Note: the PDK is modified. The flow below ran on ASAP7 with modified .lib files, in which the cells' delays, pin capacitances and power were randomly rescaled. The results are therefore not those of the original ASAP7. The other PDK files (.lef, .gds, wire RC) are unchanged.

===== config.mk =====
export PLATFORM = asap7
export DESIGN_NAME = reg_16_8
export DESIGN_NICKNAME = d
export VERILOG_FILES = /design/src/rtl/reg16_8_pkg.sv /design/src/rtl/reg16_word.sv /design/src/rtl/reg_16_8.sv
export SDC_FILE = /design/constraint.sdc
export NUM_CORES = 1
export LEC_CHECK = 0
export ABC_AREA = 1
export BC_NLDM_LIB_FILES = /design/modified/asap7sc7p5t_AO_RVT_FF_nldm_211120.lib /design/modified/asap7sc7p5t_INVBUF_RVT_FF_nldm_220122.lib /design/modified/asap7sc7p5t_OA_RVT_FF_nldm_211120.lib /design/modified/asap7sc7p5t_SIMPLE_RVT_FF_nldm_211120.lib /design/modified/asap7sc7p5t_SEQ_RVT_FF_nldm_220123.lib
export BUFFER_PORTS_ARGS = -buffer_cell BUFx2_ASAP7_75t_R
export CORE_MARGIN = 0.75
export CORE_UTILIZATION = 45
export CORNER = BC
export DETAILED_ROUTE_END_ITERATION = 7
export GPL_ROUTABILITY_DRIVEN = 0
export GPL_TIMING_DRIVEN = 1
export PLACE_DENSITY = 0.62
export SLEW_MARGIN = 20
export SYNTH_ARGS = -nofsm -noshare
export SYNTH_HDL_FRONTEND = slang
export SYNTH_SLANG_ARGS = --single-unit

===== constraint.sdc =====
# times in ps, capacitances in fF
create_clock -name clock -period 390 [get_ports clock]
set_clock_uncertainty 15 [all_clocks]
set_input_delay 97.5 -clock clock [delete_from_list [all_inputs] [get_ports clock]]
set_output_delay 97.5 -clock clock [all_outputs]
set_load 5 [all_outputs]

===== src/rtl/reg16_8_pkg.sv =====
// Shared constants and word type for the eight-entry, 16-bit JPU register file.
package reg16_8_pkg;

  localparam int WIDTH  = 16;
  localparam int DEPTH  = 8;
  localparam int ADDR_W = 3;

  typedef logic [WIDTH-1:0] word_t;

endpackage : reg16_8_pkg


===== src/rtl/reg16_word.sv =====
// Single register-file word: load-enabled register with synchronous active-low clear.
module reg16_word
  import reg16_8_pkg::*;
#(
  parameter int W = WIDTH
) (
  input  logic         clk_i,
  input  logic         rst_ni,
  input  logic         ld_i,
  input  logic [W-1:0] d_i,
  output logic [W-1:0] q_o
);

  logic [W-1:0] word_q;
  logic [W-1:0] word_d;

  // NOTE: the default is assigned first so every path drives word_d and no latch is inferred.
  always_comb begin
    word_d = word_q;
    if (ld_i) word_d = d_i;
  end

  // NOTE: sequential state uses non-blocking assignments so all flops update together at the edge.
  always_ff @(posedge clk_i) begin
    if (!rst_ni) word_q <= '0;
    else         word_q <= word_d;
  end

  assign q_o = word_q;

endmodule : reg16_word


===== src/rtl/reg_16_8.sv =====
// Eight-entry register file, shared read/write address, registered read port O_dataA.
// Define REG16_8_WR_BYPASS_EN to forward data_in to O_dataA on a same-cycle read and write.
module reg_16_8 #(
  parameter int WIDTH  = reg16_8_pkg::WIDTH,
  parameter int DEPTH  = reg16_8_pkg::DEPTH,
  parameter int ADDR_W = reg16_8_pkg::ADDR_W
) (
  input  logic              clock,
  input  logic              enable_write,
  input  logic [WIDTH-1:0]  data_in,
  input  logic              enable_read,
  output logic [WIDTH-1:0]  O_dataA,
  input  logic [ADDR_W-1:0] rd_wr_addr,
  input  logic              reset_n
);

  logic [DEPTH-1:0] wr_sel;
  logic [WIDTH-1:0] word_q [DEPTH];
  logic [WIDTH-1:0] rd_word;
  logic [WIDTH-1:0] rd_src;
  logic [WIDTH-1:0] data_a_q;
  logic [WIDTH-1:0] data_a_d;

  // NOTE: every word is cleared by reset because software may read any register before writing it.
  for (genvar i = 0; i < DEPTH; i++) begin : g_word
    assign wr_sel[i] = enable_write && (rd_wr_addr == ADDR_W'(i));

    reg16_word #(.W(WIDTH)) u_word (
      .clk_i  (clock),
      .rst_ni (reset_n),
      .ld_i   (wr_sel[i]),
      .d_i    (data_in),
      .q_o    (word_q[i])
    );
  end

  assign rd_word = word_q[rd_wr_addr];

  always_comb begin
`ifdef REG16_8_WR_BYPASS_EN
    rd_src = enable_write ? data_in : rd_word;
`else
    // Same-cycle read sees the word as it was before this edge's write.
    rd_src = rd_word;
`endif
  end

  always_comb begin
    data_a_d = data_a_q;
    if (enable_read) data_a_d = rd_src;
  end

  always_ff @(posedge clock) begin
    if (!reset_n) data_a_q <= '0;
    else          data_a_q <= data_a_d;
  end

  assign O_dataA = data_a_q;

endmodule : reg_16_8


===== asap7_excerpts/config.mk =====
# From asap7/config.mk (excerpt)
# A value set with ?= is a default, which the design's own settings replace.
export DONT_USE_CELLS          = *x1p*_ASAP7* *xp*_ASAP7*
export DONT_USE_CELLS          += SDF* ICG*
export IO_PLACER_H             ?= M4
export IO_PLACER_V             ?= M5
export MIN_ROUTING_LAYER       ?= M2
export MIN_CLK_ROUTING_LAYER   ?= M4
export MAX_ROUTING_LAYER       ?= M7

===== asap7_excerpts/tech.lef =====
# From asap7/lef/asap7_tech_1x_201209.lef (excerpt)
LAYER M1
  TYPE ROUTING ;
  DIRECTION VERTICAL ;
  PITCH 0.036 ;
  WIDTH 0.018 ;
END M1
LAYER M2
  TYPE ROUTING ;
  DIRECTION HORIZONTAL ;
  WIDTH 0.018 ;
  PITCH 0.045 0.036 ;
END M2
LAYER M3
  TYPE ROUTING ;
  DIRECTION VERTICAL ;
  PITCH 0.036 ;
  WIDTH 0.018 ;
END M3
LAYER M4
  TYPE ROUTING ;
  DIRECTION HORIZONTAL ;
  PITCH 0.048 ;
  WIDTH 0.024 ;
END M4
LAYER M5
  TYPE ROUTING ;
  DIRECTION VERTICAL ;
  PITCH 0.048 ;
  WIDTH 0.024 ;
END M5
LAYER M6
  TYPE ROUTING ;
  DIRECTION HORIZONTAL ;
  PITCH 0.064 ;
  WIDTH 0.032 ;
END M6
LAYER M7
  TYPE ROUTING ;
  DIRECTION VERTICAL ;
  PITCH 0.064 ;
  WIDTH 0.032 ;
  TYPE ROUTING ;
  DIRECTION VERTICAL ;
END M7
# From asap7/lef/asap7sc7p5t_28_R_1x_220121a.lef (excerpt)
SITE asap7sc7p5t
  CLASS CORE ;
  SIZE 0.054 BY 0.270 ;
END asap7sc7p5t

===== asap7_excerpts/setRC.tcl =====
# From asap7/setRC.tcl (excerpt)
# kohm/um and fF/um, for estimates until the routed wires are extracted.
set_layer_rc -layer M2 -resistance 4.62311E-02 -capacitance 1.84542E-01
set_layer_rc -layer M3 -resistance 3.63251E-02 -capacitance 1.53955E-01
set_layer_rc -layer M4 -resistance 2.03083E-02 -capacitance 1.89434E-01
set_layer_rc -layer M5 -resistance 1.93005E-02 -capacitance 1.71593E-01
set_layer_rc -layer M6 -resistance 1.18619E-02 -capacitance 1.76146E-01
set_layer_rc -layer M7 -resistance 1.25311E-02 -capacitance 1.47030E-01
set_wire_rc -signal -resistance 3.23151E-02 -capacitance 1.73323E-01
set_wire_rc -clock -resistance 5.13971E-02 -capacitance 1.44549E-01

===== asap7_excerpts/modified/cells.lib =====
/* modified .lib (not the original values) */
/* Excerpt of the modified library that the flow read. Cells: for some kinds of gate, the type with
   the most instances after synthesis of the first run. Some cells of the worst setup path after
   synthesis of the first run are included. Delay tables are given for some arcs of that path, cut
   to the rows and columns near its slews and loads. Further tables are examples, with their first
   few index points only. Units and nominal conditions, the same in each file, are given once. Other
   cells, attributes and tables are omitted. */
/* /design/modified/asap7sc7p5t_AO_RVT_FF_nldm_211120.lib (modified) */
library (asap7sc7p5t_AO_RVT_FF_nldm_211120) {
  delay_model : table_lookup;
  capacitive_load_unit (1,ff);
  leakage_power_unit : "1pW";
  time_unit : "1ps";
  voltage_unit : "1V";
  nom_voltage : 0.77;
  lu_table_template (delay_template_7x7_x1) {
    variable_1 : input_net_transition;
    variable_2 : total_output_net_capacitance;
  }
  power_lut_template (power_template_7x7_x1) {
    variable_1 : input_transition_time;
    variable_2 : total_output_net_capacitance;
  }
  cell (AOI21x1_ASAP7_75t_R) {
    area : 0.11664;
    leakage_power () {
      value : 34.7408;
    }
    pin (Y) {
      direction : output;
      function : "(!A1 * !B) + (!A2 * !B)";
      timing () {
        related_pin : "A2";
        timing_sense : negative_unate;
        timing_type : combinational;
        cell_fall (delay_template_7x7_x1) {
          index_1 ("10, 20, 40");
          index_2 ("0.72, 1.44");
          values ( \
            "8.7307, 10.7258", \
            "10.4038, 12.6591", \
            "12.6348, 15.4743" \
          );
        }
      }
      internal_power () {
        related_pin : "B";
        when : "(!A1 * !A2)";
        rise_power (power_template_7x7_x1) {
          index_1 ("5, 10");
          index_2 ("0.36, 0.72");
          values ( \
            "0.27608, 0.280145", \
            "0.271434, 0.273689" \
          );
        }
      }
    }
    pin (A1) {
      direction : input;
      capacitance : 1.7729;
    }
    pin (A2) {
      direction : input;
      capacitance : 1.55837;
    }
    pin (B) {
      direction : input;
      capacitance : 1.77552;
    }
  }
}
/* /design/modified/asap7sc7p5t_INVBUF_RVT_FF_nldm_220122.lib (modified) */
library (asap7sc7p5t_INVBUF_RVT_FF_nldm_211120) {
  lu_table_template (delay_template_7x7_x1) {
    variable_1 : input_net_transition;
    variable_2 : total_output_net_capacitance;
  }
  cell (BUFx2_ASAP7_75t_R) {
    area : 0.0729;
    leakage_power () {
      value : 33.9217;
    }
    pin (Y) {
      direction : output;
      function : "A";
    }
    pin (A) {
      direction : input;
      capacitance : 0.600124;
    }
  }
  cell (BUFx6f_ASAP7_75t_R) {
    area : 0.1458;
    pin (Y) {
      direction : output;
      function : "A";
      timing () {
        related_pin : "A";
        timing_sense : positive_unate;
        timing_type : combinational;
        cell_fall (delay_template_7x7_x1) {
          index_1 ("5, 10");
          index_2 ("11.52, 23.04");
          values ( \
            "31.9071, 41.5822", \
            "35.3126, 44.9682" \
          );
        }
      }
    }
    pin (A) {
      direction : input;
      capacitance : 1.38649;
    }
  }
  cell (INVx1_ASAP7_75t_R) {
    area : 0.04374;
    leakage_power () {
      value : 17.6127;
    }
    pin (Y) {
      direction : output;
      function : "!A";
    }
    pin (A) {
      direction : input;
      capacitance : 0.875156;
    }
  }
  cell (INVx5_ASAP7_75t_R) {
    area : 0.10206;
    pin (Y) {
      direction : output;
      function : "!A";
      timing () {
        related_pin : "A";
        timing_sense : negative_unate;
        timing_type : combinational;
        cell_rise (delay_template_7x7_x1) {
          index_1 ("20, 40, 80");
          index_2 ("5.76, 11.52, 23.04");
          values ( \
            "20.8548, 28.8815, 41.6952", \
            "27.574, 38.4569, 54.7966", \
            "36.9301, 51.7018, 73.6671" \
          );
        }
      }
    }
    pin (A) {
      direction : input;
      capacitance : 4.13238;
    }
  }
}
/* /design/modified/asap7sc7p5t_OA_RVT_FF_nldm_211120.lib (modified) */
library (asap7sc7p5t_OA_RVT_FF_nldm_211120) {
  lu_table_template (delay_template_7x7_x1) {
    variable_1 : input_net_transition;
    variable_2 : total_output_net_capacitance;
  }
  power_lut_template (power_template_7x7_x1) {
    variable_1 : input_transition_time;
    variable_2 : total_output_net_capacitance;
  }
  cell (OA21x2_ASAP7_75t_R) {
    area : 0.10206;
    leakage_power () {
      value : 65.1162;
    }
    pin (Y) {
      direction : output;
      function : "(A1 * B) + (A2 * B)";
      timing () {
        related_pin : "A1";
        timing_sense : positive_unate;
        timing_type : combinational;
        cell_rise (delay_template_7x7_x1) {
          index_1 ("5, 10");
          index_2 ("1.44, 2.88");
          values ( \
            "31.4024, 36.4833", \
            "34.3367, 39.4187" \
          );
        }
      }
      internal_power () {
        related_pin : "B";
        when : "(!A1 * A2)";
        rise_power (power_template_7x7_x1) {
          index_1 ("5, 10, 20");
          index_2 ("1.44, 2.88, 5.76");
          values ( \
            "0.168036, 0.175812, 0.184478", \
            "0.16347, 0.17073, 0.179856", \
            "0.159789, 0.164985, 0.168185" \
          );
        }
      }
    }
    pin (A1) {
      direction : input;
      capacitance : 0.680193;
    }
    pin (A2) {
      direction : input;
      capacitance : 0.713339;
    }
    pin (B) {
      direction : input;
      capacitance : 0.699953;
    }
  }
}
/* /design/modified/asap7sc7p5t_SIMPLE_RVT_FF_nldm_211120.lib (modified) */
library (asap7sc7p5t_SIMPLE_RVT_FF_nldm_250407) {
  lu_table_template (delay_template_7x7) {
    variable_1 : input_net_transition;
    variable_2 : total_output_net_capacitance;
  }
  cell (NAND2x2_ASAP7_75t_R) {
    area : 0.1458;
    cell_leakage_power : 93.4701;
    leakage_power () {
      value : 93.4701;
    }
    pin (Y) {
      direction : output;
      function : "(!A) + (!B)";
      timing () {
        related_pin : "A";
        timing_sense : negative_unate;
        timing_type : combinational;
        cell_rise (delay_template_7x7) {
          index_1 ("5, 10");
          index_2 ("1.44, 2.88, 5.76");
          values ( \
            "13.0168, 16.4266, 23.0453", \
            "15.7992, 19.2297, 25.8906" \
          );
        }
      }
    }
    pin (A) {
      direction : input;
      capacitance : 2.20404;
    }
    pin (B) {
      direction : input;
      capacitance : 2.33285;
    }
  }
  cell (NOR2x1_ASAP7_75t_R) {
    area : 0.08748;
    cell_leakage_power : 27.9825;
    leakage_power () {
      value : 27.9825;
    }
    pin (Y) {
      direction : output;
      function : "(!A * !B)";
      timing () {
        related_pin : "B";
        timing_sense : negative_unate;
        timing_type : combinational;
        cell_rise (delay_template_7x7) {
          index_1 ("20, 40, 80");
          index_2 ("1.44, 2.88");
          values ( \
            "13.2118, 18.1689", \
            "16.7674, 23.2402", \
            "21.4555, 30.0005" \
          );
        }
      }
    }
    pin (A) {
      direction : input;
      capacitance : 1.28554;
    }
    pin (B) {
      direction : input;
      capacitance : 1.30294;
    }
  }
  cell (NOR3x1_ASAP7_75t_R) {
    area : 0.16038;
    pin (Y) {
      direction : output;
      function : "(!A * !B * !C)";
      timing () {
        related_pin : "A";
        timing_sense : negative_unate;
        timing_type : combinational;
        cell_fall (delay_template_7x7) {
          index_1 ("40, 80, 160");
          index_2 ("0.72, 1.44");
          values ( \
            "13.9454, 17.5606", \
            "17.9291, 22.5942", \
            "23.6433, 29.7349" \
          );
        }
      }
    }
    pin (A) {
      direction : input;
      capacitance : 1.69357;
    }
    pin (B) {
      direction : input;
      capacitance : 1.64786;
    }
    pin (C) {
      direction : input;
      capacitance : 1.6015;
    }
  }
}
/* /design/modified/asap7sc7p5t_SEQ_RVT_FF_nldm_220123.lib (modified) */
library (asap7sc7p5t_SEQ_RVT_FF_nldm_220123) {
  lu_table_template (delay_template_7x7) {
    variable_1 : input_net_transition;
    variable_2 : total_output_net_capacitance;
  }
  power_lut_template (passive_power_template_7x1) {
    variable_1 : input_transition_time;
  }
  cell (DFFHQNx1_ASAP7_75t_R) {
    area : 0.2916;
    leakage_power () {
      value : 119.051;
    }
    pin (QN) {
      direction : output;
      function : "IQN";
      timing () {
        related_pin : "CLK";
        timing_sense : non_unate;
        timing_type : rising_edge;
        cell_rise (delay_template_7x7) {
          index_1 ("5, 10, 20");
          index_2 ("0.72, 1.44, 2.88");
          values ( \
            "51.645, 56.7419, 65.0753", \
            "54.0515, 59.0875, 67.4305", \
            "57.9743, 63.0743, 71.4062" \
          );
        }
      }
    }
    pin (CLK) {
      direction : input;
      capacitance : 0.668173;
      internal_power () {
        when : "(!D * !QN)";
        fall_power (passive_power_template_7x1) {
          index_1 ("5, 10, 20");
          values ( \
            "0.540154, 0.535794, 0.531913" \
          );
        }
      }
    }
    pin (D) {
      direction : input;
      capacitance : 0.795328;
    }
    ff (IQN,IQNN) {
      clocked_on : "CLK";
      next_state : "!D";
    }
  }
}

(results with the modified .lib)
Use of the excerpt's cells after synthesis of the first run
{ "synth_cells_by_type": {"columns": ["cell_type", "count", "total_area_um2"], "rows": [
  ["AOI21x1", 176, 20.529],
  ["DFFHQNx1", 144, 41.990],
  ["OA21x2", 128, 13.064],
  ["NOR2x1", 112, 9.798],
  ["NOR3x1", 96, 15.396],
  ["BUFx2", 27, 1.968],
  ["BUFx6f", 19, 2.770],
  ["INVx1", 17, 0.744],
  ["NAND2x2", 9, 1.312],
  ["INVx5", 1, 0.102],
  ["other types (11)", 66, 7.494],
  ["total", 795, 115.167]
]} }

Worst setup path after synthesis of the first run, arc by arc
Ideal clock, no wire load.
{ "synth_path_start": {"path_type": "input -> register", "port_arrival_ps": 97.5} }
{ "synth_path_arcs": {"columns": ["cell_type", "arc", "edge_in_out", "input_slew_ps", "load_cap_fF", "arc_delay_ps"], "rows": [
  ["BUFx6f", "A->Y", "fall->fall", 0.0, 12.95, 29.7],
  ["INVx5", "A->Y", "fall->rise", 28.6, 10.68, 31.7],
  ["BUFx2", "A->Y", "rise->rise", 39.9, 16.94, 84.1],
  ["NOR3x1", "A->Y", "rise->fall", 106.0, 1.30, 23.9],
  ["NOR2x1", "B->Y", "fall->rise", 29.7, 1.75, 16.2],
  ["AOI21x1", "A1->Y", "rise->fall", 21.1, 1.30, 14.4],
  ["NOR2x1", "B->Y", "fall->rise", 25.0, 1.56, 14.5],
  ["AOI21x1", "A2->Y", "rise->fall", 18.8, 0.79, 10.4]
]} }
{ "synth_path_end": {"t_arrival_ps": 322.5, "required_time_ps": 356.4, "slack_ps": 33.9} }

(results with the modified .lib)
==> out/metrics.yaml, run 1 <==
critical_path:
  startpoint: "O_dataA[10]$_SDFFE_PN0P_"
  end_kind: "primary output"
  cp_max_fo: 2
  start_kind: "flip-flop"
  crit_required_ps: 278
  arrival_ps: 267
  ff2ff_path_depth: 5
  critPathKind: "reg2out"
  r2r_start: "g_word[4].u_word.q_o[1]$_SDFFE_PN0P_"
clock_tree:
  clock_sinks: 144
  clock_latency_ps: 136
  cts_tree: "built"
  clkTransAtPathRegs_ps: 29
  cts_root_buf: "BUFx4"
  numCtsBuffers: 17
  htree_levels: 4
  clock_path_buffers: 2
die:
  ios: 39
  fp-row-count: 59
  start_util_pct: 45.23
  die_x_um: 17.50
  core_area_um2: 254.6
  die_h_um: 17.50
  dieArea_um2: 306.1
timing:
  whs_ps: 4.597
  fmax_mhz: 2633
  finalCritPeriodShare_pct: 97.38
  relSlewSlack_pct: 37.47
  hold_viol: 0
  rsz0062_at_grt: "yes"
  tightest_slew_ps: 200.1
  layout_min_cycle_time_ps: 379.8
  layout_setup_ws_ps: 10.23
  final-setup-viol-count: 0
  slew_viol_final: 0
synth:
  synth-seq-cells: 144
  yosys_warnings: 1
  synth_nets: 818
  syn_inst: 795
  netlist_area_um2: 115.2
  postSynthAreaPerCell_um2: 0.1449
  seq_area_frac_synth_pct: 36.46
  yosysUniqueCellTypes: 21
global_routing:
  m4_usage_pct: 2.021
  grt_max_degree: 27
  grt_pass1_wl_um: 3484
  gr-usage-m2_pct: 22.31
  busiest_layer: "M2"
  grt_pass1_vias: 6659
  grtUsageTotal_pct: 9.046
  grt_overflow: 0
  grt.m3_usage_pct: 18.13
cells_and_area:
  final_util_pct: 49.47
  fillCellCount: 1225
  layout-drive-gt1-share_pct: 33.37
  layout.nets: 853
  diodes: 0
  layout_common_cells: "AOI21x1, DFFHQNx1, OA21x2, NOR2x1, NOR3x1"
  final_common_cell: "AOI21x1"
  syn_to_final_growth_pct: 9.369
  layoutNonFillerInstCount: 960
route:
  vias_per_cell: 7.348
  ant_nets: 0
  firstDrtPassIters: 3
  vias: 7054
  drtIter0Drc: 93
  routed_wl_um: 2190
  route.detailed.drc: 0
  wl_per_cell_um: 2.281
pwr:
  power.leakage_uw: 0.04396
  finalPower_uw: 1434
  ir_worst_vdd_mv: 3.981
  powerDensity_nw_per_um2: 11380
min_path:
  worstHoldStart: "data_in[11]"
  min_path_cells: 2
  hold_path.class: "in2reg"
place:
  place_ws_ps: 5.445
  dp.cells: 919
  numPortBuffers: 38
  dp_hpwl_um: 1566
job:
  drv_cap: 0
status:
  status: "finished, final reports clean"
-- sequential cells by signal, summed over array words and instances, names as in the netlist --
register,count
g_word.u_word.q_o,128
O_dataA,16
-- cell type report --
type                       count  area, um2  share of cell area, %
multi-input combinational    543      62.37                  49.52
sequential                   144      41.99                  33.34
timing repair buffer         102      10.86                  8.624
clock buffer                  27      5.642                  4.480
tap                          118      3.441                  2.732
inverter                      22      1.312                  1.042
clock inverter                 4     0.3353                 0.2662
-- cells in the mapped netlist (all sizes together) --
library cell	instances	area, um2
AOI21	176	20.53
NOR2	118	10.67
BUF	86	9.564
OA21	128	13.06
DFFHQN	144	41.99
INV	22	1.239
NAND2	9	1.312
AO21	16	1.400
NOR3	96	15.40
-- worst paths after layout --
| check | endpoint | slack, ps |
|---|---|---|
| worst max-delay path | O_dataA[10] | 10 |
| worst min-delay path | g_word[0].u_word.q_o[11]$_SDFFE_PN0P_ | 5 |
| worst max register to register | O_dataA[1]$_SDFFE_PN0P_ | 184 |
| worst min register to register | O_dataA[14]$_SDFFE_PN0P_ | 59 |
-- report_power, final --
part	internal, uW	switching (uW)
registers	431	25.7
logic	70.8	131
clock network	500	275
total	1000	431
-- kinds of logic (layout without fill, tap and decap cells) --
kind of cell,Yosys count,in the layout,share of synthesized area [%]
AO/OA/AOI/OAI,320,320,30.38
AND/OR/NAND/NOR,223,223,23.78
flip-flops,144,144,36.46
buffers and inverters,108,155,9.381
-- per-stage QoR --
stage | setup TNS [ps] | area (um2)
finish | 0 | 126.0
global route | -5.687 | 126.0
CTS | 0 | 125.0
detailed placement | 0 | 118.9
global placement | 0 | 118.9
floorplan | 0 | 115.2
-- layer usage --
layer	vias to the layer above	wire, um
M5	0	25
M7	-	0
M2	4003	973
M3	246	1075
M4	32	117
M6	0	0
M1	2773	-
-- critical path, stage by stage (launching register included) --
cell and delay, ps:
DFFHQNx1 68, INVx1 22, BUFx3 41
-- timing repair --
action / CTS / global route
hold buffers: 2 / 1
setup endpoints to repair: 0 / 16
gates resized for setup: 0 / 16
setup buffers: 0 / 7
endpoints found under the hold margin: 9 / 1
Power figures use the tool's default switching activity.
==> run 2: changes to the inputs <==
--- a/config.mk
+++ b/config.mk
@@ -9,12 +9,14 @@
 export BC_NLDM_LIB_FILES = /design/modified/asap7sc7p5t_AO_RVT_FF_nldm_211120.lib /design/modified/asap7sc7p5t_INVBUF_RVT_FF_nldm_220122.lib /design/modified/asap7sc7p5t_OA_RVT_FF_nldm_211120.lib /design/modified/asap7sc7p5t_SIMPLE_RVT_FF_nldm_211120.lib /design/modified/asap7sc7p5t_SEQ_RVT_FF_nldm_220123.lib
 export BUFFER_PORTS_ARGS = -buffer_cell BUFx2_ASAP7_75t_R
 export CORE_MARGIN = 0.75
-export CORE_UTILIZATION = 45
+export CORE_UTILIZATION = 55
 export CORNER = BC
+export CTS_CLUSTER_SIZE = 24
 export DETAILED_ROUTE_END_ITERATION = 7
 export GPL_ROUTABILITY_DRIVEN = 0
 export GPL_TIMING_DRIVEN = 1
-export PLACE_DENSITY = 0.62
+export PLACE_DENSITY = 0.73
+export RECOVER_POWER = 50
 export SLEW_MARGIN = 20
 export SYNTH_ARGS = -nofsm -noshare
 export SYNTH_HDL_FRONTEND = slang
(results with the modified .lib)
==> run 2 against run 1 <==
  * The run now ends with negative setup slack unresolved
  * Sequential share of layout area grew 0.35 points
  * Via count grew 1.9%
  * Largest cell class unchanged
  * Utilization grew 11 points
  * Highest routed layer unchanged
  * Largest power group unchanged
  * Clock power is essentially flat
  * Final area shrank 1.0%
  * Total power is essentially flat
==> out/metrics.yaml, run 2 (synthesis results as in run 1) <==
status:
  status: "finished, violations left"
  violations: "negative setup slack"
critical_path:
  critPathKind: "in2reg"
  critical-path-slowest-cell: "INVx1"
  startpoint: "rd_wr_addr[0]"
  end_kind: "flip-flop"
  cp_max_fo: 12  # +10
  crit_chain: "BUFx2 > INVx1 > NOR2x2 > NAND2x1 > BUFx2 > OA21x2"
  start_kind: "input port"
  crit_required_ps: 484  # +207 ps
  cpMostUsedCell: "BUFx2"
  r2r_start: "g_word[4].u_word.q_o[4]$_SDFFE_PN0P_"
  arrival_ps: 488  # +220 ps
  max_stage_delay_ps: 113  # +45 ps
  crit_buf_inv: 3  # +1
  path_delay_family: "buffers and inverters"
place:
  numPortBuffers: 38  # unchanged
  dp_hpwl_um: 1525  # -2.6%
  dp.cells: 912  # -0.76%
  place_ws_ps: 4.086  # -1.358 ps
cells_and_area:
  diodes: 0  # unchanged
  largest_reg_flops: 128  # unchanged
  final_common_cell: "AOI21x1"
  register_area_um2: 41.99  # unchanged
  syn_to_final_growth_pct: 8.229
  layout_common_cells: "AOI21x1, DFFHQNx1, OA21x2, NOR2x1, NOR3x1"
  layout.nets: 859  # +0.70%
  layout-drive-gt1-share_pct: 32.98  # -0.39 points
  multi_input_area_um2: 61.97  # -0.65%
  fillCellCount: 1032  # -16%
  layoutNonFillerInstCount: 955  # -0.52%
pwr:
  switchingPower_uw: 426.2  # -1.2%
  power_frac_comb_pct: 13.8  # -0.3 points
  power.leakage_uw: 0.04308  # -2.0%
  power_frac_seq_pct: 31.9  # about the same
  ir_worst_vdd_mv: 4.571  # +15%
  switching_share_pct: 29.75  # -0.34 points
  p_int_uw: 1006  # +0.40%
  clockPowerShare_pct: 54.3  # +0.2 points
  powerDensity_nw_per_um2: 11490  # +0.97%
  finalPower_uw: 1432  # about the same
clock_tree:
  clock_path_buffers: 2  # unchanged
  clkTransAtPathRegs_ps: 29  # about the same
  cts_root_buf: "BUFx4"
  clock_latency_ps: 137  # about the same
  clock_sinks: 144  # unchanged
  htree_levels: 4  # unchanged
  cts_tree: "built"
  numCtsBuffers: 17  # unchanged
die:
  core_area_um2: 206.3  # -19%
  die_x_um: 15.97  # -8.7%
  fp-row-count: 53  # -10%
  die_h_um: 15.97  # -8.7%
  ios: 39  # unchanged
  dieArea_um2: 255.0  # -17%
  start_util_pct: 55.82  # +11 points
route:
  wl_per_cell_um: 2.221  # -2.6%
  route.detailed.drc: 0  # unchanged
  vias: 7191  # +1.9%
  firstDrtPassIters: 4  # +1
  ant_nets: 0  # unchanged
  drtIter0Drc: 99  # +6.5%
  vias_per_cell: 7.530  # +2.5%
  routed_wl_um: 2121  # -3.2%
global_routing:
  grt_pass1_wl_um: 3426  # -1.7%
  grt_max_degree: 30  # +11%
  grt_pass1_vias: 6729  # +1.1%
  grt_overflow: 0  # unchanged
  grtUsageTotal_pct: 10.37  # +1.3 points
timing:
  slew_viol_final: 0  # unchanged
  whs_ps: 4.792  # +0.1952 ps
  hold_viol: 0  # unchanged
  final-setup-viol-count: 9  # +9
  fmax_mhz: 2540  # -3.5%
  rsz0062_at_grt: "yes"
  relSlewSlack_pct: 34.88  # -2.6 points
  layout_min_cycle_time_ps: 393.7  # +13.92 ps
  tightest_slew_ps: 208.4  # +8.272 ps
  finalCritPeriodShare_pct: 100.9  # +3.6 points
  layout_setup_ws_ps: -3.687  # -13.92 ps
min_path:
  worstHoldStart: "data_in[9]"
  hold_path.class: "in2reg"
job:
  drv_cap: 0  # unchanged
==> run 2: changes by cell type in the layout (fill, tap and decap cells not counted) <==
cell,previous run,this run
BUFx2,23,36
BUFx3,40,50
INVx2,2,3
INVx4,2,1
NOR2x1,112,113
NAND2x2,9,3
BUFx5,2,1
NOR2x2,6,5
NAND2x1,0,6
INVx5,3,1
INVx6,1,2
INVx1,17,18
BUFx6f,42,27
==> run 2: metrics by stage <==
stage	util (%)	area (um2)	TNS, ps
after CTS	60.54	124.9	-2.601
after global routing	60.41	124.6	-56.49
final	60.41	124.6	-22.27
after floorplan	-	115.2	0
after global placement	57.59	118.8	0
after detailed placement	57.59	118.8	0
==> run 2: path summary, 6_finish.rpt <==
path                                               end  slack [ps]  depth (start not counted)
setup reg to reg               O_dataA[4]$_SDFFE_PN0P_         188                          5
hold reg to reg               O_dataA[15]$_SDFFE_PN0P_          59                          2
setup / recovery  g_word[1].u_word.q_o[7]$_SDFFE_PN0P_          -4                          6
hold / removal    g_word[2].u_word.q_o[9]$_SDFFE_PN0P_           5                          2
==> run 2: cell type report <==
class,count,share of cell area [%]
Inverter,22,1.006
Clock buffer,28,4.597
Tap cell,106,2.480
Clock inverter,4,0.2573
Timing Repair Buffer,108,8.258
Multi-Input combinational cell,543,49.71
Sequential cell,144,33.69
==> run 2: worst reg2reg max path, stage delays in order, from the launching register on <==
cell and delay, ps:
DFFHQNx1 77, NOR3x1 18, NOR2x1 19, AOI21x1 16, NOR2x1 23, AOI21x1 16
==> run 2: layer usage <==
layer  GRT usage (%)  routed length, um  vias up  part of all wire (%)
M7                 0                  0        -                     0
M6                 0                  0        0                     0
M5             1.879                 26        0                   1.2
M4             2.641                157       39                   7.4
M3             21.16               1072      330                    51
M2             24.59                865     4036                    41
M1                 -                  -     2786                     -
==> run 2: repair_timing <==
action	in CTS	in global routing
hold buffers	0	1
gates resized for setup	2	14
hold endpoints to repair	0	1
setup buffers	0	10
pin swaps	0	0
setup endpoints to repair	2	16
==> run 2: power by group through the flow <==
stage          Sequential, uW  Combinational, uW  Clock, uW
5_1_grt                   459                204        802
3_3_place_gp              473                193          0
2_1_floorplan             471                174          0
6_report                  457                197        778
3_5_place_dp              473                195          0
4_1_cts                   457                196        781
==> run 3: changes to the inputs <==
==> constraint.sdc (replaced) <==
# times in ps, capacitances in fF
create_clock -name clock -period 390 [get_ports clock]
set_clock_uncertainty 15 [all_clocks]
set_input_delay 19.5 -clock clock [delete_from_list [all_inputs] [get_ports clock]]
set_output_delay 19.5 -clock clock [all_outputs]
set_load 5 [all_outputs]
(results with the modified .lib)
==> run 3 against run 2 <==
  * The run now ends clean
  * Via count increased by 1.4%
  * First-iteration DRC count decreased by 17%
  * Combinational power increased by 3%
  * Global-route usage increased by 0.099 points
  * Sequential power about the same
  * Final area increased by 1.4%
  * Setup slack improved by 38 ps
  * Final cell count increased by 4.3%
  * Maximum frequency increased by 11%
  * Non-clock buffer count increased by 41
  * Sequential share of layout area decreased by 0.45 points
  * Critical endpoint is now g_word[0].u_word.q_o[1]$_SDFFE_PN0P_
  * Largest cell class unchanged
==> out/metrics.yaml, run 3 (synthesis results as in run 1) <==
clock_tree:
  cts_tree: "built"
  clock_path_buffers: 2  # unchanged
  numCtsBuffers: 17  # unchanged
  htree_levels: 4  # unchanged
  cts_resized: 0  # -2
  clock_latency_ps: 139  # +2 ps
  cts_root_buf: "BUFx4"
  cts_setup_buffers: 0  # unchanged
  clkTransAtPathRegs_ps: 29  # about the same
  clock_sinks: 144  # unchanged
critical_path:
  critical-path-slowest-cell: "BUFx2"
  start_kind: "input port"
  crit_required_ps: 490  # +6 ps
  arrival_ps: 456  # -31 ps
  cp_max_fo: 23  # +11
  cpMostUsedCell: "BUFx2"
  crit_chain: "BUFx2 > BUFx2 > BUFx2 > NOR2x2 > NAND2x1 > BUFx2 > OA21x2 > BUFx2"
  critPathKind: "in2reg"
  end_kind: "flip-flop"
  max_stage_delay_ps: 116  # +3 ps
cells_and_area:
  layout-drive-gt1-share_pct: 36.29  # +3.3 points
  multi_input_area_um2: 62.02  # about the same
  register_area_um2: 41.99  # unchanged
  layout_common_cells: "AOI21x1, DFFHQNx1, OA21x2, BUFx2, NOR2x1"
  final_common_cell: "AOI21x1"
  diodes: 0  # unchanged
  layout.nets: 900  # +4.8%
  final_util_pct: 61.24  # +0.83 points
  syn_to_final_growth_pct: 9.710
  fillCellCount: 1019  # -1.3%
  largest_reg_flops: 128  # unchanged
global_routing:
  grt_pass1_wl_um: 3470  # +1.3%
  grtUsageTotal_pct: 10.47  # +0.099 points
  grt_max_degree: 39  # +30%
  grt_pass1_vias: 7002  # +4.1%
  grt_overflow: 0  # unchanged
timing:
  tightest_slew_ps: 221.0  # +12.65 ps
  final-setup-viol-count: 0  # -9
  relSlewSlack_pct: 30.93  # -4.0 points
  finalSetupTns_ps: 0  # +22.27 ps
  layout_setup_ws_ps: 34.06  # +37.74 ps
  rsz0062_at_grt: "no"
  hold_viol: 0  # unchanged
  layout_min_cycle_time_ps: 355.9  # -37.74 ps
  finalCritPeriodShare_pct: 91.27  # -9.7 points
  slew_viol_final: 0  # unchanged
  fmax_mhz: 2809  # +11%
place:
  numPortBuffers: 38  # unchanged
  place_ws_ps: 49.93  # +45.84 ps
  dp_hpwl_um: 1438  # -5.7%
route:
  drtIter0Drc: 82  # -17%
  ant_nets: 0  # unchanged
  vias_per_cell: 7.324  # -2.7%
  m3_length_um: 1059  # -1.2%
  vias: 7295  # +1.4%
  routed_wl_um: 2145  # +1.1%
  wl_m4_um: 177  # +13%
  m2_length_um: 876  # +1.3%
  route.detailed.drc: 0  # unchanged
  top_layer_used: "M5"
  wl_per_cell_um: 2.154  # -3.0%
  firstDrtPassIters: 3  # -1
min_path:
  hold_path.class: "in2reg"
pwr:
  power.leakage_uw: 0.04285  # -0.52%
  powerDensity_nw_per_um2: 10930  # -4.9%
  ir_worst_vdd_mv: 5.090  # +11%
  finalPower_uw: 1382  # -3.6%
die:
  ios: 39  # unchanged
  die_x_um: 15.97  # unchanged
  fp-row-count: 53  # unchanged
  core_area_um2: 206.3  # unchanged
  start_util_pct: 55.82  # unchanged
  die_h_um: 15.97  # unchanged
  dieArea_um2: 255.0  # unchanged
status:
  status: "finished, final reports clean"
job:
  drv_cap: 0  # unchanged
[run 3: changes by cell type in the layout (fill, tap and decap cells not counted), sizes merged]
cell and change:
BUF +39, INV +2
[run 3: repair_timing]
item,4_1_cts,5_1_grt
setup endpoints to repair,0,0
endpoints found under the hold margin,144,0
hold buffers,76,0
[run 3: worst paths after layout]
check | start | to | cells after the start | slack (ps)
max | rd_wr_addr[0] | g_word[0].u_word.q_o[1]$_SDFFE_PN0P_ | 8 | 34
min | data_in[5] | g_word[0].u_word.q_o[5]$_SDFFE_PN0P_ | 5 | 7
max reg2reg | g_word[4].u_word.q_o[14]$_SDFFE_PN0P_ | O_dataA[14]$_SDFFE_PN0P_ | 6 | 163
min reg2reg | O_dataA[1]$_SDFFE_PN0P_ | O_dataA[1]$_SDFFE_PN0P_ | 2 | 59
[run 3: critical path: cells and delay by family]
family | cells | cell delay (ps)
AO/OA/AOI/OAI | 1 | 69
buffers and inverters | 5 | 293
AND/OR/NAND/NOR | 2 | 58
[run 3: report_power, final]
| group | total (uW) | internal [uW] | switching, uW |
|---|---|---|---|
| Clock | 722 | 449 | 273 |
| Combinational | 202 | 72.0 | 130 |
| Sequential | 457 | 431 | 26.0 |
| Total | 1380 | 952 | 430 |
[run 3: final cells by class]
| class | count | share of cell area [%] |
|---|---|---|
| Clock buffer | 26 | 3.981 |
| Clock inverter | 6 | 0.3808 |
| Inverter | 22 | 1.039 |
| Multi-Input combinational cell | 543 | 49.09 |
| Sequential cell | 144 | 33.23 |
| Tap cell | 106 | 2.446 |
| Timing Repair Buffer | 149 | 9.832 |
[run 3: routing by layer]
metal / GRT usage, % / vias up
M1: - / 2868
M3: 20.88 / 321
M7: 0 / -
M4: 2.580 / 35
M2: 25.43 / 4071
M6: 0 / 0
M5: 1.974 / 0
[run 3: stage by stage]
stage / area (um2) / hold WS [ps] / std cells
2_1_floorplan: 115.2 / 40.77 / 795
3_3_place_gp: 115.9 / 56.54 / 888
3_5_place_dp: 115.9 / 56.75 / 888
4_1_cts: 127.0 / 5.347 / 996
5_1_grt: 126.4 / 4.380 / 996
6_report: 126.4 / 6.586 / 996
